## config.mk

```make
export PLATFORM = ihp-sg13g2
export DESIGN_NAME = chunked_adder
export DESIGN_NICKNAME = d
export VERILOG_FILES = /design/src/rtl/chunked_adder.sv
export SDC_FILE = /design/constraint.sdc
export NUM_CORES = 1
export LEC_CHECK = 0
export BUFFER_PORTS_ARGS = -buffer_cell sg13g2_buf_2
export CAP_MARGIN = 10
export CORE_MARGIN = 17
export CORE_UTILIZATION = 45
export CTS_CLUSTER_DIAMETER = 100
export CTS_CLUSTER_SIZE = 7
export DETAILED_ROUTE_END_ITERATION = 10
export PLACE_DENSITY = 0.75
export SKIP_CTS_REPAIR_TIMING = 1
export SLEW_MARGIN = 20
export SYNTH_ARGS = -nofsm -noshare
export SYNTH_HDL_FRONTEND = slang
export SYNTH_SLANG_ARGS = --single-unit
```

## constraint.sdc

```tcl
create_clock -name i_clk -period 1.76 [get_ports i_clk]
set_input_delay 0.088 -clock i_clk [delete_from_list [all_inputs] [get_ports i_clk]]
set_output_delay 0.088 -clock i_clk [all_outputs]
set_load 0.02 [all_outputs]
```

## src/rtl/chunked_adder.sv

```systemverilog
// Multi-cycle wide adder: adds two WIDTH*CHUNKS-bit operands one WIDTH-bit chunk
// per clock, least-significant chunk first, with the carry held in a register.
module chunked_adder #(
    parameter int WIDTH  = 4,
    parameter int CHUNKS = 4
) (
    input  logic                      i_clk,
    input  logic                      i_rst,
    input  logic                      i_valid,
    output logic                      o_ready,
    input  logic [WIDTH*CHUNKS-1:0]   i_data0,
    input  logic [WIDTH*CHUNKS-1:0]   i_data1,
    input  logic                      i_carry,
    output logic                      o_valid,
    input  logic                      i_ready,
    output logic [WIDTH*CHUNKS-1:0]   o_sum,
    output logic                      o_carry,
    output logic                      o_busy
);
    localparam int TW = WIDTH * CHUNKS;
    localparam int IW = (CHUNKS > 1) ? $clog2(CHUNKS) : 1;
    localparam logic [IW-1:0] LAST_IDX   = IW'(CHUNKS - 1);
    localparam logic [TW-1:0] CHUNK_MASK = TW'({WIDTH{1'b1}});

    typedef enum logic [1:0] {IDLE, CALC, DONE} state_t;

    state_t           state;
    state_t           state_next;
    logic [TW-1:0]    op_a;
    logic [TW-1:0]    op_b;
    logic [TW-1:0]    work;
    logic [TW-1:0]    work_next;
    logic             carry_reg;
    logic [IW-1:0]    idx;
    logic [31:0]      shift;
    logic [WIDTH-1:0] a_chunk;
    logic [WIDTH-1:0] b_chunk;
    logic [WIDTH:0]   chunk_res;

    function automatic logic [WIDTH:0] add_chunk(input logic [WIDTH-1:0] a,
                                                 input logic [WIDTH-1:0] b,
                                                 input logic             c);
        return {1'b0, a} + {1'b0, b} + {{WIDTH{1'b0}}, c};
    endfunction

    // Handshake outputs depend on state alone, so no input reaches them combinationally.
    assign o_ready = (state == IDLE);
    assign o_valid = (state == DONE);
    assign o_busy  = (state != IDLE);

    always_comb begin
        shift     = 32'(idx) * 32'(WIDTH);
        a_chunk   = WIDTH'(op_a >> shift);
        b_chunk   = WIDTH'(op_b >> shift);
        chunk_res = add_chunk(a_chunk, b_chunk, carry_reg);
        work_next = (work & ~(CHUNK_MASK << shift)) | (TW'(chunk_res[WIDTH-1:0]) << shift);
    end

    always_comb begin
        state_next = state;
        case (state)
            IDLE:    if (i_valid) state_next = CALC;
            CALC:    if (idx == LAST_IDX) state_next = DONE;
            DONE:    if (i_ready) state_next = IDLE;
            default: state_next = IDLE;
        endcase
    end

    always_ff @(posedge i_clk) begin
        if (i_rst) begin
            state <= IDLE;
        end else begin
            state <= state_next;
        end
    end

    // The visible result only moves on the final chunk, so it holds through CALC.
    always_ff @(posedge i_clk) begin
        if (i_rst) begin
            op_a      <= '0;
            op_b      <= '0;
            work      <= '0;
            carry_reg <= 1'b0;
            idx       <= '0;
            o_sum     <= '0;
            o_carry   <= 1'b0;
        end else begin
            case (state)
                IDLE: begin
                    if (i_valid) begin
                        op_a      <= i_data0;
                        op_b      <= i_data1;
                        carry_reg <= i_carry;
                        work      <= '0;
                        idx       <= '0;
                    end
                end
                CALC: begin
                    work      <= work_next;
                    carry_reg <= chunk_res[WIDTH];
                    if (idx == LAST_IDX) begin
                        o_sum   <= work_next;
                        o_carry <= chunk_res[WIDTH];
                    end else begin
                        idx <= idx + 1'b1;
                    end
                end
                default: ;
            endcase
        end
    end
endmodule

```

**Word-level counts from Yosys, hierarchy flattened**

Cells that the tools add are included.

- Muxes and demuxes: 11
- Equal/unequal tests: 7
- Div/mod/pow operators: 0
- Order comparisons: 0
- Bitwise logic cells: 3
- Add/sub/neg operators: 3
- Reductions and logical operators: 8
- Shift-type cells: 4
- Multipliers: 0

Operators by type and width:

| operator | number |
|---|---|
| one-hot mux 16 bit (2 select lines) | 1 |
| >> shifter 16 x 4 -> 4 bit | 2 |
| AND 16 bit | 1 |
| 2-to-1 mux 16 bit | 1 |
| inverter 16 bit | 1 |
| bitwise OR 16 bit | 1 |
| << shifter 4 x 4 -> 16 bit | 1 |
| << shifter 4 x 4 -> 16 bit, first input constant | 1 |
| 2-to-1 mux 2 bit | 5 |
| != test 2 bit, second input constant | 3 |
| one-hot mux 2 bit (3 select lines) | 1 |
| AND reduction 2 bit | 3 |
| AND reduction 3 bit | 2 |
| adder 4 x 4 -> 5 bit | 1 |
| adder 5 x 1 -> 5 bit | 1 |
| == test 2 bit, second input constant | 2 |
| one-hot mux 2 bit (2 select lines) | 1 |
| nonzero test 2 bit | 2 |
| adder 2 x 1 -> 2 bit, second input constant | 1 |
| == test 2 x 1 -> 1 bit, second input constant | 1 |
| zero test 2 bit | 1 |
| != test 2 x 1 -> 1 bit, second input constant | 1 |
| one-hot mux 1 bit (2 select lines) | 1 |
| 2-to-1 mux 1 bit | 1 |

- Bits in registers: 70
- Memories: 0
- ROM bits: 0
- Logic and storage cells: 44
- Memory bits (writable): 0
- Bits of input ports: 37
- Bits in latches: 0
- Output and inout bits: 20

**Depth between registers and ports, before layout**

Gate-level depths: netlist (run 1).

- Word-level depth: 6
- Mapped depth: 8
- Mapped depth without buffers: 6

**Least setup slack after synthesis (run 1)**

OpenSTA, ideal clock, no wires.

- Path type: register to register
- From: reg idx[0]
- To: reg work[11]
- Required time: 1637 ps
- Clock period less this slack: 1423 ps
- Buffers on the path: 1
- Setup time: 123 ps
- Setup slack: 337 ps
- Cell stages (with the launch flop): 8
- Data arrival time: 1301 ps
- Cells stage by stage: dfrbpq_1 buf_16 mux4_1 xor2_1 nor4_1 a221oi_1 and4_2 o21ai_1

- Cells in the longest elaborated chain, start to end: 6
- Elaborated cells between the ends (all ways): 10
- Classes of those cells: 2 x add/sub; 4 x shift; 1 x mux; 3 x bitwise

Ends and longest elaborated chain:

| item | line | text |
|---|---|---|
| from (decl) | 34 | `logic [IW-1:0] idx;` |
| from (signal assigned) | 105 | `idx <= idx + 1'b1;` |
| >> shifter 16 x 4 -> 4 bit, on equally long branches | 53, 54 |  |
| adder 4 x 4 -> 5 bit | 43 | `return {1'b0, a} + {1'b0, b} + {{WIDTH{1'b0}}, c};` |
| adder 5 x 1 -> 5 bit | 43 |  |
| << shifter 4 x 4 -> 16 bit | 56 | `work_next = (work & ~(CHUNK_MASK << shift)) \| (TW'(chunk_res[WIDTH-1:0]) << shift);` |
| bitwise OR 16 bit (*) | 56 |  |
| one-hot mux 16 bit (2 select lines) (*) | 88 | `case (state)` |
| to (signal assigned) | 99 | `work <= work_next;` |
| to (decl) | 31 | `logic [TW-1:0] work;` |

Every way passes the cells marked *; elsewhere a longest branch is shown, timed or not.
A chain may end at the register's enable or synchronous reset.

**Worst setup path in the final report (run 1)**

Ends and elaborated chain as after synthesis.

==> results of run 1 <==
==> stage by stage <==
stage / setup slack (ns) / cell area, um^2
detailed placement: 0.0339 / 6910
global placement: 0.131 / 6910
finish: 0.180 / 7960
CTS: -0.000687 / 7380
floorplan: 0.337 / 6390
global route: 0.0666 / 7960
==> synth_stat cells (4+ instances only) <==
master      n  area, um^2
a21o_1      4        50.8
buf_1      21         152
nand2_1   105         762
a21oi_1    53         481
nor3_1      7        63.5
nor2_1     21         152
dfrbpq_1   66        3230
o21ai_1    10        90.7
a22oi_1    11         119
mux4_1      8         305
nand3_1    10        90.7
xnor2_1     6        87.1
inv_1       9        49.0
==> final cells by class <==
class | count | share of cell area [%]
clock buffers | 17 | 4.92
tie cells | 66 | 6.02
clock inverters | 14 | 0.957
inverters | 9 | 0.615
multi-input cells | 252 | 30.1
flip-flops and latches | 66 | 40.6
repair buffers | 126 | 16.8
==> power by group through the flow <==
stage	Sequential, mW	Clock, mW	Combinational (mW)
floorplan	2.13	0	0.181
global placement	2.14	0	0.236
detailed placement	2.14	0	0.246
CTS	2.12	1.16	0.247
global route	2.12	1.23	0.334
finish	2.12	1.14	0.303
==> how the worst max path moves through the flow <==
stage                                    from  slack [ns]               endpoint
after floorplan           idx[0]$_SDFFE_PP0P_        0.34  work[11]$_SDFFE_PP0P_
after global placement    idx[0]$_SDFFE_PP0P_        0.13   work[3]$_SDFFE_PP0P_
after detailed placement  idx[0]$_SDFFE_PP0P_        0.03  work[11]$_SDFFE_PP0P_
after CTS                 idx[0]$_SDFFE_PP0P_     -0.0007  work[11]$_SDFFE_PP0P_
after global routing      idx[0]$_SDFFE_PP0P_        0.07  work[11]$_SDFFE_PP0P_
final                     idx[0]$_SDFFE_PP0P_        0.18  work[11]$_SDFFE_PP0P_
==> logic make-up (layout without fill, tap and decap cells) <==
| group | after synthesis | in the layout | share of synthesized area, % |
|---|---|---|---|
| compound gates | 80 | 80 | 13.0 |
| other cells | 1 | 66 | 0.123 |
| buf+inv | 34 | 166 | 4.72 |
| simple gates | 157 | 157 | 20.6 |
| flops | 66 | 66 | 54.6 |
| mux | 8 | 8 | 5.15 |
| xor+xnor | 7 | 7 | 1.72 |
==> routing by layer <==
layer	vias to the layer above	track usage, %
Metal5	-	0
Metal4	0	0.166
Metal3	83	10.7
Metal2	1279	18.8
Metal1	1577	-
==> worst max-delay path, delay by kind of cell, from the launching register on <==
| family | cells | cell delay [ns] |
|---|---|---|
| DFF | 1 | 0.29 |
| AOI/OAI and AO/OA | 3 | 0.48 |
| and+or+nand+nor | 2 | 0.37 |
| muxes | 1 | 0.32 |
==> results.py, run 1 <==
metrics = {
    "status": {
        "status": "finished with violations",
        "violations": "max-fanout violations",
    },
    "cells_and_area": {
        "layout.cells.non_filler": 550,
        "final_common_cell": "nand2_1",
        "antennaDiodeCount": 0,
        "multi_input_area_mm2": 0.00240,
        "nets": 575,
        "n_fill_cell": 634,
        "drive_above_1_share_pct": 14.2,
        "mostFrequentLayoutCells": "105 x nand2_1, 66 x tiehi, 65 x dfrbpq_1",
        "fin_util_pct": 63.6,
        "largest_registers": "o_sum: 16 flops, op_a: 16 flops, op_b: 16 flops",
        "regArea_mm2": 0.00324,
        "area_growth_syn_to_layout_pct": 34.6,
    },
    "critical_path": {
        "rrSetupSlack_ns": 0.18,
        "cp-end-kind": "flop",
        "crit_chain": "mux4_1 > a22oi_1 > nand2_1 > a221oi_1 > and4_2 > o21ai_1",
        "path_class": "reg -> reg",
        "reg2regPathDepth": 6,
        "start_kind": "flop",
        "critical_path_required_ns": 1.97,
        "cpPeakStageDelay_ns": 0.32,
        "slowest_stage": "mux4_1",
        "path_max_fanout": 8,
        "cp.arrival_ns": 1.79,
        "r2r_end": "work[11]$_SDFFE_PP0P_",
        "r2r-start": "idx[0]$_SDFFE_PP0P_",
    },
    "power_and_ir_drop": {
        "switching_share_pct": 17.2,
        "clockPowerShare_pct": 32.0,
        "p_seq_share_pct": 59.5,
        "switchingPower_mw": 0.614,
        "ir_drop_v": 0.00868,
        "power_density_mw_per_mm2": 448,
        "p_leak_nw": 331,
        "finalPower_mw": 3.57,
        "p_comb_share_pct": 8.5,
        "internal_power_mw": 2.95,
    },
    "sta": {
        "relSlewSlack_pct": 82.6,
        "clock_skew_ns": 0.0102,
        "hold_slack_ns": 0.0516,
        "hold_viol_final": 0,
        "fmax_mhz": 633,
        "drv_fanout": 1,
        "setup_viol": 0,
        "fin_setup_tns_ns": 0,
        "timing.final.crit_share_pct": 89.8,
        "layout_min_cycle_time_ns": 1.58,
        "worst_slew_pin_slew_ns": 0.436,
        "slew_violations": 0,
        "rsz0062_at_grt": "false",
    },
    "drt": {
        "drtPass1Iterations": 4,
        "viasPerCell": 5.34,
        "wl_metal2_um": 6410,
        "drc": 0,
        "antenna_left": 0,
        "wire_per_inst_um": 21.1,
        "routed.top_layer": "Metal4",
        "drt-total-wl_um": 11600,
        "drt_iter0_drc": 193,
        "num_vias": 2939,
        "wl_metal3_um": 4670,
        "wl_metal4_um": 526,
    },
    "die": {
        "taps": 0,
        "die_x_um": 149,
        "num_rows": 29,
        "die_h_um": 149,
        "start_util_pct": 47.2,
        "fp.dieArea_mm2": 0.0221,
        "ios": 57,
        "core-area_mm2": 0.0125,
    },
    "yosys": {
        "synth_seq_cells": 66,
        "synth_cells": 353,
        "ys_types": 26,
        "synthesis.area_mm2": 0.00592,
        "syn_area_per_cell_um2": 16.8,
        "ys_seq_area_share_pct": 54.6,
        "yosysWarningCount": 1,
        "ys.flop_type": "dfrbpq_1",
    },
    "cts": {
        "clkLatencyLatePin_ns": 0.34,
        "cts_tree": "done",
        "cts.sinks": 66,
        "clk_pin_slew_ns": 0.03,
        "cts.htree.levels": 4,
        "cts-root-buf": "buf_4",
        "cts_buffer_depth": 2,
        "numCtsBuffers": 17,
    },
    "global_route": {
        "grt_pass1_vias": 2945,
        "grt_pass1_wl_um": 17900,
        "grt.total_usage_pct": 7.18,
        "gr-total-overflow": 0,
        "antenna_found_initial": 0,
        "grt_max_degree": 17,
    },
    "worst_hold_path": {
        "whs_endpoint": "state[0]$_SDFFE_PP0P_",
        "min_delay_path_depth": 3,
        "hp-class": "in -> reg",
        "hold_start": "i_valid",
    },
    "placed_design": {
        "placed_cells": 480,
        "hpwl_um": 8850,
        "gp_congestion": 0.502,
        "io_buffers": 56,
    },
    "job": {
        "drv_cap": 0,
    },
}
Power figures use the tool's default switching activity.
==> run 2, diff against run 1 <==
- REMOVE_ABC_BUFFERS: default -> 1
==> run 2 against run 1 <==
  * The flow still finishes with violations (max-fanout violations)
  * Die area unchanged
  * Flip-flop and latch count is the same
  * Core utilization is 0.26 points lower
  * Largest cell class unchanged
  * Global-route usage decreased by 0.28 points
  * Sequential power hardly changed
  * Largest power group unchanged
  * Clock skew is 0.0076 ns lower
  * First-iteration DRC count up 4.1%
  * Routed wire length down 3.7%
  * Final cell count shrank 0.36%
==> results.py, run 2 (synthesis results as in run 1) <==
metrics = {
    "status": {
        "status": "finished with violations",
        "violations": "max-fanout violations",
    },
    "sta": {
        "layout_setup_ws_ns": 0.0994,
        "slew_violations": 0,
        "relSlewSlack_pct": 84.9,
        "rsz0062_at_grt": "false",
        "setup_viol": 0,
        "hold_viol_final": 0,
        "worst_slew_pin_slew_ns": 0.379,
        "timing.final.crit_share_pct": 94.4,
        "fmax_mhz": 602,
        "layout_min_cycle_time_ns": 1.66,
        "clock_skew_ns": 0.00264,
        "drv_fanout": 1,
    },
    "critical_path": {
        "start_kind": "flop",
        "path_class": "reg -> reg",
        "cp-end-kind": "flop",
        "cp.arrival_ns": 1.87,
        "critical_path_required_ns": 1.97,
        "path_max_fanout": 8,
    },
    "cts": {
        "cts-root-buf": "buf_4",
        "cts.htree.levels": 4,
        "clk_pin_slew_ns": 0.03,
        "clkLatencyLatePin_ns": 0.33,
        "cts.sinks": 66,
        "cts_tree": "done",
        "cts_buffer_depth": 2,
        "numCtsBuffers": 17,
    },
    "job": {
        "drv_cap": 0,
    },
    "power_and_ir_drop": {
        "finalPower_mw": 3.56,
        "power_density_mw_per_mm2": 449,
        "p_leak_nw": 331,
        "ir_drop_v": 0.00615,
    },
    "drt": {
        "drc": 0,
        "antenna_left": 0,
        "wl_metal4_um": 234,
        "wl_metal3_um": 4540,
        "drtPass1Iterations": 4,
        "wl_metal2_um": 6410,
        "wire_per_inst_um": 20.4,
        "viasPerCell": 5.24,
        "drt-total-wl_um": 11200,
        "routed.top_layer": "Metal4",
        "num_vias": 2874,
        "drt_iter0_drc": 201,
    },
    "placed_design": {
        "gp_congestion": 0.494,
        "detailedPlace.worstSlack_ns": -0.0230,
        "io_buffers": 56,
        "hpwl_um": 8370,
    },
    "cells_and_area": {
        "fin_util_pct": 63.3,
        "final_common_cell": "nand2_1",
        "area_growth_syn_to_layout_pct": 34.0,
        "drive_above_1_share_pct": 13.9,
        "antennaDiodeCount": 0,
        "largest_registers": "o_sum: 16 flops, op_a: 16 flops, op_b: 16 flops",
        "n_fill_cell": 656,
        "nets": 573,
        "mostFrequentLayoutCells": "105 x nand2_1, 66 x tiehi, 65 x dfrbpq_1",
    },
    "die": {
        "fp.dieArea_mm2": 0.0221,
        "ios": 57,
        "die_h_um": 149,
        "num_rows": 29,
        "die_x_um": 149,
        "core-area_mm2": 0.0125,
        "taps": 0,
        "start_util_pct": 47.2,
    },
    "global_route": {
        "grt_pass1_vias": 2870,
        "grt_max_degree": 17,
        "antenna_found_initial": 0,
        "gr-total-overflow": 0,
        "grt_pass1_wl_um": 17200,
        "grt.total_usage_pct": 6.90,
    },
    "worst_hold_path": {
        "hp-class": "in -> reg",
    },
}
[run 2: cell count changes in the layout (fill, tap and decap cells not counted)]
cell,before,now
buf_2,58,57
buf_8,17,16
[run 2: layout make-up]
type | count | area, um^2 | area share (%)
inverters | 9 | 49.0 | 0.618
clock buffers | 17 | 392 | 4.94
multi-input cells | 252 | 2400 | 30.2
clock inverters | 14 | 76.2 | 0.961
flip-flops and latches | 66 | 3240 | 40.8
tie cells | 66 | 479 | 6.04
repair buffers | 124 | 1300 | 16.4
[run 2: critical path, stage by stage (launching register included)]
cell,delay [ns]
dfrbpq_2,0.29
mux4_1,0.32
o21ai_1,0.26
nand2_1,0.15
a221oi_1,0.19
and4_2,0.25
o21ai_1,0.08
[run 2: layer usage]
metal	vias up	global-route usage, %
Metal5	-	0
Metal4	0	0.187
Metal3	49	10.3
Metal2	1253	18.1
Metal1	1572	-
[run 2: metrics by stage]
step / cells / setup TNS [ns] / area [um^2] / hold slack (ns)
global placement: 480 / 0 / 6890 / 0.259
finish: 548 / 0 / 7930 / 0.0410
floorplan: 393 / 0 / 6160 / 0.141
CTS: 511 / -0.123 / 7360 / -0.0900
detailed placement: 480 / -0.0501 / 6890 / 0.262
global route: 548 / 0 / 7930 / 0.0466
[run 2: path summary, 6_finish.rpt]
check                        startpoint                     to  slack [ns]  cells after the start
setup / recovery    idx[0]$_SDFFE_PP0P_   work[3]$_SDFFE_PP0P_         0.1                      6
setup reg to reg    idx[0]$_SDFFE_PP0P_   work[3]$_SDFFE_PP0P_         0.1                      6
hold / removal                    i_rst   op_a[6]$_SDFFE_PP0P_        0.04                      3
hold reg to reg   o_sum[9]$_SDFFE_PP0P_  o_sum[9]$_SDFFE_PP0P_        0.29                      2
[run 2: report_power, final]
part           switching, mW  internal (mW)  total, mW
registers             0.0243           2.10       2.12
logic                  0.153          0.147      0.301
clock network          0.432          0.708       1.14
total                  0.610           2.95       3.56
==> run 3, diff against run 2 <==
- RECOVER_POWER: default -> 50
==> run 3 against run 2 <==
  * The run still ends with max-fanout violations unresolved
  * Largest power group unchanged
  * Die area is the same
  * Critical path type unchanged
  * Cell area shrank 0.48%
  * Flip-flop and latch count is the same
  * Register-to-register slack is essentially flat
  * Critical path depth is the same
  * Routed wire length shrank 0.34%
  * Sequential share of layout area grew 0.20 points
  * Non-clock buffer count is the same
  * Highest routed layer unchanged
==> results.py, run 3 (synthesis results as in run 1) <==
metrics = {
    "placed_design": {
        "hpwl_um": 8370,
        "detailedPlace.worstSlack_ns": -0.0230,
        "dpl_cell_area_mm2": 0.00689,
        "io_buffers": 56,
        "gp_congestion": 0.494,
    },
    "power_and_ir_drop": {
        "switchingPower_mw": 0.610,
        "finalPower_mw": 3.56,
        "clockPowerShare_pct": 32.1,
        "ir_drop_v": 0.00615,
        "p_leak_nw": 330,
        "power_density_mw_per_mm2": 451,
        "internal_power_mw": 2.95,
        "p_seq_share_pct": 59.5,
        "switching_share_pct": 17.1,
        "p_comb_share_pct": 8.4,
    },
    "critical_path": {
        "r2r-start": "idx[0]$_SDFFE_PP0P_",
        "path_class": "reg -> reg",
        "r2r_end": "work[3]$_SDFFE_PP0P_",
        "endpoint": "work[3]$_SDFFE_PP0P_",
        "reg2regPathDepth": 6,
        "start_kind": "flop",
        "critical_path_required_ns": 1.97,
        "cp-end-kind": "flop",
        "path_max_fanout": 8,
        "rrSetupSlack_ns": 0.1,
        "cp.arrival_ns": 1.87,
        "startpoint": "idx[0]$_SDFFE_PP0P_",
    },
    "cells_and_area": {
        "largest_registers": "o_sum: 16 flops, op_a: 16 flops, op_b: 16 flops",
        "fin_area_mm2": 0.00789,
        "mostFrequentLayoutCells": "105 x nand2_1, 66 x tiehi, 65 x dfrbpq_1",
        "area_growth_syn_to_layout_pct": 33.4,
        "nets": 573,
        "n_fill_cell": 666,
        "final_common_cell": "nand2_1",
        "fin_util_pct": 63.0,
        "antennaDiodeCount": 0,
        "drive_above_1_share_pct": 10.0,
    },
    "drt": {
        "wl_metal3_um": 4520,
        "drtPass1Iterations": 4,
        "drt_iter0_drc": 185,
        "wl_metal4_um": 250,
        "drt-total-wl_um": 11100,
        "antenna_left": 0,
        "viasPerCell": 5.23,
        "num_vias": 2866,
        "drc": 0,
        "wl_metal2_um": 6370,
        "wire_per_inst_um": 20.3,
    },
    "sta": {
        "layout_min_cycle_time_ns": 1.66,
        "fmax_mhz": 601,
        "rsz0062_at_grt": "false",
        "relSlewSlack_pct": 85.4,
        "timing.final.crit_share_pct": 94.5,
        "worst_slew_pin_slew_ns": 0.367,
        "drv_fanout": 1,
        "layout_setup_ws_ns": 0.0970,
        "hold_viol_final": 0,
        "clock_skew_ns": 0.00287,
        "slew_violations": 0,
        "setup_viol": 0,
    },
    "die": {
        "core-area_mm2": 0.0125,
        "fp.dieArea_mm2": 0.0221,
        "num_rows": 29,
        "die_h_um": 149,
        "start_util_pct": 47.2,
        "taps": 0,
        "die_x_um": 149,
        "ios": 57,
    },
    "worst_hold_path": {
        "hp-class": "in -> reg",
        "hold_start": "i_rst",
    },
    "cts": {
        "cts_buffer_depth": 2,
        "cts-root-buf": "buf_4",
        "cts_tree": "done",
        "clk_pin_slew_ns": 0.03,
        "clkLatencyLatePin_ns": 0.33,
        "cts.sinks": 66,
        "cts.htree.levels": 4,
        "numCtsBuffers": 17,
    },
    "global_route": {
        "grt_pass1_wl_um": 17200,
        "grt.total_usage_pct": 6.90,
        "grt_max_degree": 17,
        "gr-total-overflow": 0,
        "antenna_found_initial": 0,
        "grt_pass1_vias": 2870,
    },
    "job": {
        "drv_cap": 0,
    },
    "status": {
        "violations": "max-fanout violations",
        "status": "finished with violations",
    },
}
[run 3: cell types whose count changed in the layout (fill, tap and decap cells not counted)]
cell,delta
buf_1,+21
buf_2,-21
[run 3: cell type report]
cell class	count	area, um^2	share of cell area [%]
inverter	9	49.0	0.621
clock inverter	14	76.2	0.966
timing repair buffer	124	1260	16.0
tie	66	479	6.07
clock buffer	17	392	4.97
multi-input combinational	252	2400	30.4
sequential	66	3240	41.0
[run 3: how the worst min path moves through the flow]
stage                     depth (start not counted)  slack [ns]                     to
after detailed placement                          3        0.26   op_a[8]$_SDFFE_PP0P_
after CTS                                         3       -0.09   op_a[2]$_SDFFE_PP0P_
after floorplan                                   1        0.14  o_sum[0]$_SDFFE_PP0P_
after global placement                            3        0.26   op_b[2]$_SDFFE_PP0P_
after global routing                              3        0.05   op_a[6]$_SDFFE_PP0P_
final                                             3        0.04   op_a[6]$_SDFFE_PP0P_
[run 3: power by group through the flow]
stage / clock (mW) / combinational (mW) / sequential, mW
floorplan: 0 / 0.151 / 2.13
detailed placement: 0 / 0.244 / 2.14
CTS: 1.17 / 0.245 / 2.12
global placement: 0 / 0.235 / 2.14
finish: 1.14 / 0.299 / 2.12
global route: 1.24 / 0.331 / 2.12
[run 3: stage by stage]
| stage | TNS, ns | instances | hold slack, ns |
|---|---|---|---|
| 2_1_floorplan | 0 | 393 | 0.141 |
| 3_3_place_gp | 0 | 480 | 0.259 |
| 3_5_place_dp | -0.0501 | 480 | 0.262 |
| 4_1_cts | -0.123 | 511 | -0.0900 |
| 5_1_grt | 0 | 548 | 0.0466 |
| 6_report | 0 | 548 | 0.0412 |
[run 3: worst max-delay path, stage by stage, from the launching register on]
cell and delay (ns):
dfrbpq_2 0.29, mux4_1 0.32, o21ai_1 0.26, nand2_1 0.15, a221oi_1 0.19, and4_2 0.25
o21ai_1 0.08
[run 3: per-layer routing]
metal / track usage [%] / share of wire (%) / vias to the layer above
Metal5: 0 / 0 / -
Metal4: 0.187 / 2.2 / 0
Metal3: 10.3 / 41 / 53
Metal2: 18.1 / 57 / 1241
Metal1: - / - / 1572
